### src/rtl/des_counter.sv
`default_nettype none
// ============================================================================
//  Module   : des_counter
//  Purpose  : Free-running WIDTH-bit up/down counter. The direction is
//             selected every cycle by m. The block drives the count value, a
//             combinational terminal-count flag and a one-cycle registered
//             wrap pulse.
//  Revision : 1.0 - initial release
// ----------------------------------------------------------------------------
//  Parameters
//    WIDTH    counter width in bits (>= 2)
//    MAX_VAL  upper count limit. Counting up from MAX_VAL returns to 0, and
//             counting down from 0 returns to MAX_VAL.
//  Ports
//    clk    in   1      rising-edge clock
//    rst    in   1      synchronous, active-high reset (overrides m)
//    m      in   1      mode: 1 = count up, 0 = count down
//    count  out  WIDTH  current count (registered)
//    tc     out  1      terminal count (combinational from m and count)
//    wrap   out  1      one-cycle registered pulse on wrap-around
//  Build option
//    COUNTER_SAT_EN  When this macro is defined, the counter saturates at
//                    MAX_VAL and at 0 instead of wrapping, and wrap is held
//                    at 0.
// ============================================================================
module des_counter #(
  parameter int          WIDTH   = 4,
  parameter int unsigned MAX_VAL = 2**WIDTH - 1
) (
  input  logic             clk,
  input  logic             rst,
  input  logic             m,
  output logic [WIDTH-1:0] count,
  output logic             tc,
  output logic             wrap
);

  localparam logic [WIDTH-1:0] C_MAX  = MAX_VAL[WIDTH-1:0];
  localparam logic [WIDTH-1:0] C_ZERO = '0;
  localparam logic [WIDTH-1:0] C_ONE  = WIDTH'(1);

  logic [WIDTH-1:0] count_q, count_d;
  logic             wrap_q,  wrap_d;
  logic             w_at_max;
  logic             w_at_zero;

  assign w_at_max  = (count_q == C_MAX);
  assign w_at_zero = (count_q == C_ZERO);

  // Next-state logic. The counter never holds still outside saturation,
  // because there is no enable input.
  always_comb begin
    count_d = count_q;
    wrap_d  = 1'b0;
    if (m) begin
      if (w_at_max) begin
`ifdef COUNTER_SAT_EN
        count_d = C_MAX;
`else
        count_d = C_ZERO;
        wrap_d  = 1'b1;
`endif
      end else begin
        count_d = count_q + C_ONE;
      end
    end else begin
      if (w_at_zero) begin
`ifdef COUNTER_SAT_EN
        count_d = C_ZERO;
`else
        count_d = C_MAX;
        wrap_d  = 1'b1;
`endif
      end else begin
        count_d = count_q - C_ONE;
      end
    end
  end

  always_ff @(posedge clk) begin
    if (rst) begin
      count_q <= C_ZERO;
      wrap_q  <= 1'b0;
    end else begin
      count_q <= count_d;
      wrap_q  <= wrap_d;
    end
  end

  // tc depends on the live value of m, so a change of direction is visible
  // on tc in the same cycle, before the next edge. In saturating builds, tc
  // stays high while the counter holds at a limit.
  assign tc    = (m && w_at_max) || (!m && w_at_zero);
  assign count = count_q;
  assign wrap  = wrap_q;

endmodule
`default_nettype wire

### config.mk
export PLATFORM = ihp-sg13g2
export DESIGN_NAME = des_counter
export DESIGN_NICKNAME = d
export VERILOG_FILES = /design/src/rtl/des_counter.sv
export SDC_FILE = /design/constraint.sdc
export NUM_CORES = 1
export LEC_CHECK = 0
export ABC_AREA = 0
export BUFFER_PORTS_ARGS = -buffer_cell sg13g2_buf_2
export CAP_MARGIN = 30
export CORE_AREA = 20 20 83 86
export DETAILED_ROUTE_END_ITERATION = 8
export DIE_AREA = 0 0 103 106
export PLACE_DENSITY = 0.3
export SYNTH_ARGS = -nofsm -noshare
export SYNTH_HDL_FRONTEND = slang
export SYNTH_SLANG_ARGS = --single-unit
### constraint.sdc
create_clock -name clk -period 0.8 [get_ports clk]
set_input_delay 0.12 -clock clk [delete_from_list [all_inputs] [get_ports clk]]
set_output_delay 0.12 -clock clk [all_outputs]
set_load 0.02 [all_outputs]
==> impl_results.md, run 1 <==
* Final instance area at 711 µm²
* Via/cell ratio at 4.50
* Share of the synthesized area in the top cell type at 53.4%
* Clk slew on worst S/H paths at 0.04 ns
* Fillers at 283
* Post-Syn Instances at 23
* Max-Slew Margin vs Limit at 93.7%
* Detailed-route via count at 225
* Setup ws final at -0.0829 ns
* Ys flop type: dfrbpq_1
* #FFs+latches synth at 5
* Max Root-Sink Buffers at 2
* First-pass GRT wire length at 1.43 mm
* Most frequent cell after synthesis: dfrbpq_1
* Mux share of post-synthesis cell area at 4.35%
* Tapcells at 0
* Iter 0 DRT Violations at 6
* Largest net degree at the start of global routing at 6
* Post-DP HPWL at 737 µm
* Complex-gate fraction of the synthesized area at 6.72%
* Max_cap viols at 0
* Min-Delay Path Class: primary input to register
* Number of CTS-inserted buffers at 3
* Final setup violation count at 5
* Share of cells above drive strength 1 at 42.0%
* HP Start: rst
* Netlist cell types at 15
* CP cell instances: nor4_2 > mux2_2 > buf_8
* PortBufs at 8
* WHS Path Cells at 2
* Total die area at 0.0109 mm²
* Post-synthesis xor/xnor area fraction at 6.32%
* CP required at 0.68 ns
* Syn Area/Cell at 20.0 µm²
* Final period util at 110%
* Max-fanout violation count at 0
* Worst ir drop on vdd at 3310 µV
* Tot GR Track Use at 1.36%
* Top post-synthesis cells by area: dfrbpq_1 (53%), or3_2 (6.3%), xnor2_1 (6.3%)
* Post-DR wirelength/cell at 18.8 µm
* Utilization after layout at 18.8%
* Number of remaining DRC errors at 0
* Starting Density at 12.2%
* WP data arrival at 0.76 ns
* Post-DP Area at 595 µm²
* Slew Limit Fails at 0
* R2r startpoint: count[0]
* Crit end category: output pin
* CP peak stage delay at 0.20 ns
* H-Tree Depth at 1
* Sequential area share after synthesis at 53.4%
* Largest family of logic cells by synthesized area: simple AND/OR/NAND/NOR gates
* Number of global-route vias before repair at 250
* Slew @ Worst Pin at 0.157 ns
* Pwr Density at 965 mW/mm²
* Placed cell count at 39
* Fmax at 1.13 GHz
* Final #Nets at 54
* WL final at 940 µm
* CTS tree: built
* CP delay by family, top: flip-flops
* Detailed Routing Iterations Pass 1 at 2
* GP Congestion at 0.499
* Clock latency on the worst-skew pair at 0.14 ns
* Final Hold Fails at 0
* Hold endpoint: count[0]
* Reg2reg end: count[2]
* I/O pins at 9
* WS Path Type: register to output pin
* GRT Residual Overflow at 0
* Row count at 16
* Flop-to-flop setup slack at -0.07 ns
* Clk_skew at 0.00400 ns
* Die Ht at 106 µm
* Failing checks: negative setup slack
* DIE WIDTH at 103 µm
* Fin crit period at 0.883 ns
* Yosys warning total at 1
* Pleak at 193 nW
* Critical path buffers and inverters at 1
* Cell taking the most area after synthesis: dfrbpq_1
* Status: complete, but fails checks
* Synth top cells by count: dfrbpq_1 (5), nand3_1 (2), nor2_1 (2), or3_2 (2), xnor2_1 (2)
* Simple-gate share of the synthesized area at 26.5%
* Final cell count without fillers at 50
* Initial antenna violation count at 0
* Detail Route Antenna Nets at 0
* CTS Root Cell: buf_2
* Max Fanout on Critical Path at 4
* Reg2reg path depth at 6
* Setup Slack @ Placement at 0.0249 ns
* Syn Std Cell Area at 459 µm²
* Antenna cells at 0
* CORE AREA at 0.00377 mm²
* RSZ-0062 raised after global routing: yes
* Area growth syn-to-layout at 54.9%
* TNS Setup at -0.183 ns
* Worst path slowest cell: dfrbpq_2
* Crit start category: register
* CTS Sinks at 5
-- cells in the final DEF (no fill, tap or decap), drive strengths merged --
cell type,instances
mux2,1
buf,22
dfrbpq,5
nor4,1
and3,1
a21o,1
nor2,2
xnor2,2
inv,2
tiehi,5
and4,1
o21ai,1
nand3,2
or3,2
a21oi,1
nor2b,1
-- kinds of logic (layout without fill, tap and decap cells) --
| family | after synthesis | count (layout) |
|---|---|---|
| and+or+nand+nor | 10 | 10 |
| DFF | 5 | 5 |
| AOI/OAI and AO/OA | 3 | 3 |
| xor gates and xnor gates | 2 | 2 |
| other | 1 | 5 |
| muxes | 1 | 1 |
| buffers and inverters | 1 | 24 |
-- worst max path at each step --
stage                     cells past startpoint   end      from  slack (ns)
after floorplan                               3  wrap  count[0]        0.01
after global placement                        4    tc         m        0.03
after detailed placement                      4    tc         m        0.02
after CTS                                     3    tc  count[2]        -0.1
after global routing                          3    tc  count[1]       -0.13
final                                         3    tc  count[1]       -0.08
-- flip-flops by register name, summed over array words and instances, names as in the netlist --
register  count
count         4
wrap          1
-- per-layer routing --
layer   global-route usage (%)  vias to the layer above  wire (µm)
Metal5                       0                        -          0
Metal4                       0                        0          0
Metal3                    2.96                        0        508
Metal2                    2.34                       91        432
Metal1                       -                      134          -
-- area by class of cell --
type                       instances  area (µm²)  area share [%]
timing repair buffer              19         185            26.0
clock buffer                       3        27.2            3.83
clock inverter                     1        5.44           0.765
multi-input combinational         16         201            28.3
inverter                           1        5.44           0.765
sequential                         5         250            35.2
tie                                5        36.3            5.10
-- stage by stage --
stage	power, mW	hold slack, ns
finish	0.686	0.132
global route	0.720	0.146
global placement	0.523	0.281
floorplan	0.470	0.173
detailed placement	0.522	0.278
CTS	0.679	0.133
-- timing repair --
action	4_1_cts	5_1_grt
hold buffers	0	0
gates resized for setup	3	1
setup buffers	2	5
endpoints found under the setup margin	1	3
pin swaps	2	2
-- power breakdown --
part	internal, mW	switching [mW]	total [mW]
Clock	0.0772	0.0625	0.140
Sequential	0.377	0.0134	0.390
Combinational	0.0870	0.0689	0.156
Note: power is estimated with default switching activity, not from simulation.
==> run 2: changes to the inputs <==
CELL_PAD_IN_SITES_DETAIL_PLACEMENT = 1   (was not set)
CELL_PAD_IN_SITES_GLOBAL_PLACEMENT = 1   (was not set)
CTS_CLUSTER_DIAMETER = 100   (was not set)
==> impl_results.md, run 2 (synthesized netlist as in run 1, its figures left out) <==
* Largest net degree at the start of global routing at 6
* Crit start category: register
* Max Root-Sink Buffers at 2
* Final #Nets at 50
* Clk network pwr share at 21.8%
* Slew @ Worst Pin at 0.122 ns
* Die Ht at 106 µm
* RSZ-0062 raised after global routing: yes
* Most common cell after layout, fill and taps aside: buf_2
* Max-fanout violation count at 0
* Clk_skew at 0.00685 ns
* Final setup violation count at 2
* Total power at 679 µW
* Final period util at 106%
* Fin crit period at 0.851 ns
* WS Path Type: register to output pin
* Critical path buffers and inverters at 1
* WP data arrival at 0.73 ns
* First-pass GRT wire length at 1.66 mm
* Clock latency on the worst-skew pair at 0.15 ns
* Placed cell count at 36
* CTS Root Cell: buf_2
* CP peak stage delay at 0.20 ns
* Setup ws final at -0.0506 ns
* WL final at 1.02 mm
* Slew Limit Fails at 0
* Tot GR Track Use at 1.59%
* Stages on worst setup path at 3
* Setup Slack @ Placement at 0.0111 ns
* CP delay by family, top: flip-flops
* Pwr Density at 1020 mW/mm²
* Area growth syn-to-layout at 45.1%
* Final Hold Fails at 0
* PortBufs at 8
* Worst ir drop on vdd at 3850 µV
* CP cell instances: and4_2 > mux2_2 > buf_8
* Via/cell ratio at 4.63
* Iter 0 DRT Violations at 11
* # hold bufs at CTS at 0
* Reg2reg path depth at 4
* GRT Residual Overflow at 0
* Antenna cells at 0
* HP Start: rst
* Total die area at 0.0109 mm²
* Clk slew on worst S/H paths at 0.04 ns
* Sw power at 151 µW
* Tapcells at 0
* Detail Route Antenna Nets at 0
* Post-DR wirelength/cell at 22.1 µm
* Row count at 16
* Failing checks: negative setup slack
* GP Congestion at 0.510
* Flop-to-flop setup slack at 0 ns
* Net Sw Frac at 22.3%
* Fmax at 1.18 GHz
* Starting Density at 12.2%
* Seq pwr share at 57.6%
* Utilization after layout at 17.6%
* R2r startpoint: count[1]
* Post-DP Area at 573 µm²
* Max_cap viols at 0
* P_int at 528 µW
* Max FFs per register at 4
* Final instance area at 666 µm²
* Detailed Routing Iterations Pass 1 at 2
* Worst path slowest cell: dfrbpq_2
* Hold endpoint: count[0]
* Final cell count without fillers at 46
* Number of CTS-inserted buffers at 3
* DIE WIDTH at 103 µm
* CP required at 0.68 ns
* WHS Path Cells at 2
* H-Tree Depth at 1
* Pleak at 192 nW
* Share of cells above drive strength 1 at 43.5%
* Number of remaining DRC errors at 0
* I/O pins at 9
* CORE AREA at 0.00377 mm²
* Reg2reg end: count[2]
* Number of global-route vias before repair at 267
* Initial antenna violation count at 0
* Status: complete, but fails checks
* Most frequent cells in the layout: buf_2 (11), buf_1 (6), tiehi (5)
* Detailed-route via count at 213
* Fillers at 300
* CTS tree: built
* Crit end category: output pin
* Max Fanout on Critical Path at 3
* Max-Slew Margin vs Limit at 95.1%
* CTS Sinks at 5
* Gate power share at 20.6%
* Min-Delay Path Class: primary input to register
-- run 2: changes by cell type in the layout (fill, tap and decap cells not counted) --
cell / change
buf_1: -3
buf_8: -1
-- run 2: repair_timing --
action,CTS,global route
endpoints found under the setup margin,1,3
endpoints found under the hold margin,0,0
setup buffers,6,1
pin swaps,3,1
gates resized for setup,2,0
-- run 2: area by class of cell --
cell class | instances | area [µm²] | area share (%)
Clock inverter | 1 | 5.44 | 0.817
Timing Repair Buffer | 15 | 140 | 21.0
Multi-Input combinational cell | 16 | 201 | 30.2
Clock buffer | 3 | 27.2 | 4.09
Sequential cell | 5 | 250 | 37.6
Inverter | 1 | 5.44 | 0.817
Tie cell | 5 | 36.3 | 5.45
-- run 2: how the worst max path moves through the flow --
stage	slack [ns]	from	to
after detailed placement	0.01	m	tc
final	-0.05	count[0]	tc
after global routing	-0.10	count[2]	tc
after floorplan	0.01	count[0]	wrap
after CTS	-0.06	count[0]	tc
after global placement	0.04	m	tc
-- run 2: power groups by stage --
stage	logic [mW]	registers, mW	clock network [mW]
2_1_floorplan	0.0558	0.415	0
3_3_place_gp	0.115	0.402	0
3_5_place_dp	0.114	0.402	0
4_1_cts	0.144	0.391	0.155
5_1_grt	0.154	0.393	0.172
6_report	0.140	0.391	0.148
-- run 2: per-layer routing --
layer	vias up	track usage [%]	wire length, µm
Metal1	125	-	-
Metal2	88	2.99	463
Metal3	0	3.29	553
Metal4	0	0	0
Metal5	-	0	0
-- run 2: through the flow --
step / TNS [ns] / hold WS [ns]
finish: -0.0549 / 0.128
global route: -0.173 / 0.118
floorplan: 0 / 0.173
global placement: 0 / 0.290
detailed placement: 0 / 0.288
CTS: -0.0949 / 0.124
==> run 3: changes to the inputs <==
SKIP_CTS_REPAIR_TIMING = 1   (was not set)
==> impl_results.md, run 3 (synthesized netlist as in run 1, its figures left out) <==
* Fin crit period at 0.896 ns
* Reg2reg end: wrap
* CTS Root Cell: buf_2
* CTS Sinks at 5
* Final #Nets at 47
* RSZ-0062 raised after global routing: yes
* Number of remaining DRC errors at 0
* Area growth syn-to-layout at 39.9%
* Final period util at 112%
* Initial antenna violation count at 0
* Pleak at 194 nW
* GRT Residual Overflow at 0
* CTS tree: built
* DIE WIDTH at 103 µm
* PortBufs at 8
* Final Hold Fails at 0
* Hold endpoint: count[0]
* Most common cell after layout, fill and taps aside: buf_2
* Setup ws final at -0.0959 ns
* Clk_skew at 0.00769 ns
* Reg area at 250 µm²
* Max FFs per register at 4
* Hold WS at 0.125 ns
* Die Ht at 106 µm
* Detailed Routing Iterations Pass 1 at 2
* Total die area at 0.0109 mm²
* Via/cell ratio at 4.98
* Multi-input logic area at 201 µm²
* Iter 0 DRT Violations at 6
* I/O pins at 9
* Largest net degree at the start of global routing at 7
* Most frequent cells in the layout: buf_2 (10), tiehi (5), buf_1 (4)
* H-Tree Depth at 1
* Pwr Density at 1050 mW/mm²
* Fillers at 300
* CP cell instances: nor4_2 > mux2_2 > buf_8
* Starting Density at 12.2%
* Final cell count without fillers at 43
* Flop-to-flop setup slack at 0.03 ns
* Row count at 16
* Antenna cells at 0
* Tapcells at 0
* Tot GR Track Use at 1.48%
* Failing checks: negative setup slack
* CP Launch Point: count[0]
* CP peak stage delay at 0.20 ns
* CP required at 0.68 ns
* Slew Limit Fails at 0
* Share of cells above drive strength 1 at 44.2%
* CORE AREA at 0.00377 mm²
* Slew @ Worst Pin at 0.156 ns
* R2r startpoint: count[0]
* HP Start: rst
* Max-Slew Margin vs Limit at 93.8%
* Worst path slowest cell: dfrbpq_2
* Worst ir drop on vdd at 4180 µV
* WHS Path Cells at 2
* Clock latency on the worst-skew pair at 0.15 ns
* Clk slew on worst S/H paths at 0.05 ns
* Min-Delay Path Class: primary input to register
* Detail Route Antenna Nets at 0
* Reg2reg path depth at 3
* Number of global-route vias before repair at 242
* Total power at 674 µW
* First-pass GRT wire length at 1.51 mm
* TNS Setup at -0.0959 ns
* Status: complete, but fails checks
* Crit end category: output pin
* Fmax at 1.12 GHz
* Max Root-Sink Buffers at 2
* WL final at 972 µm
* Max_cap viols at 0
* Final setup violation count at 1
* GP Congestion at 0.510
* Placed cell count at 36
* Detailed-route via count at 214
* Max Fanout on Critical Path at 4
* Post-DR wirelength/cell at 22.6 µm
* Number of CTS-inserted buffers at 3
* WS Path Type: register to output pin
* WP data arrival at 0.78 ns
* Max-fanout violation count at 0
* Crit start category: register
-- run 3: power breakdown --
| part | total [mW] | internal [mW] | switching, mW |
|---|---|---|---|
| Combinational | 0.130 | 0.0699 | 0.0606 |
| Sequential | 0.395 | 0.377 | 0.0177 |
| Clock | 0.149 | 0.0775 | 0.0712 |
-- run 3: how the worst max path moves through the flow --
stage / to / slack (ns) / depth (start not counted)
final: tc / -0.1 / 3
after global routing: tc / -0.16 / 3
after CTS: tc / -0.15 / 3
after detailed placement: tc / 0.01 / 4
after global placement: tc / 0.04 / 4
after floorplan: wrap / 0.01 / 3
-- run 3: metrics by stage --
step | setup WS, ns | util (%) | instance area (µm²)
CTS | -0.151 | 16.1 | 606
detailed placement | 0.0111 | 15.2 | 573
finish | -0.0959 | 17.0 | 642
global route | -0.157 | 17.0 | 642
global placement | 0.0351 | 15.2 | 573
floorplan | 0.0139 | - | 494
-- run 3: critical path: cells and delay by family, from the launching register on --
kind / cells / cell delay [ns]
DFF: 1 / 0.20
buffers and inverters: 1 / 0.08
muxes: 1 / 0.17
and+or+nand+nor: 1 / 0.18
-- run 3: routing by layer --
| layer | wire, µm | part of all wire [%] | track usage (%) |
|---|---|---|---|
| Metal2 | 434 | 45 | 2.71 |
| Metal3 | 537 | 55 | 3.13 |
| Metal4 | 0 | 0 | 0 |
| Metal5 | 0 | 0 | 0 |
-- run 3: area by class of cell --
cell class / instances / area share [%]
Tie cell: 5 / 5.65
Sequential cell: 5 / 39.0
Clock buffer: 3 / 4.24
Multi-Input combinational cell: 16 / 31.4
Timing Repair Buffer: 12 / 18.1
Inverter: 1 / 0.847
Clock inverter: 1 / 0.847
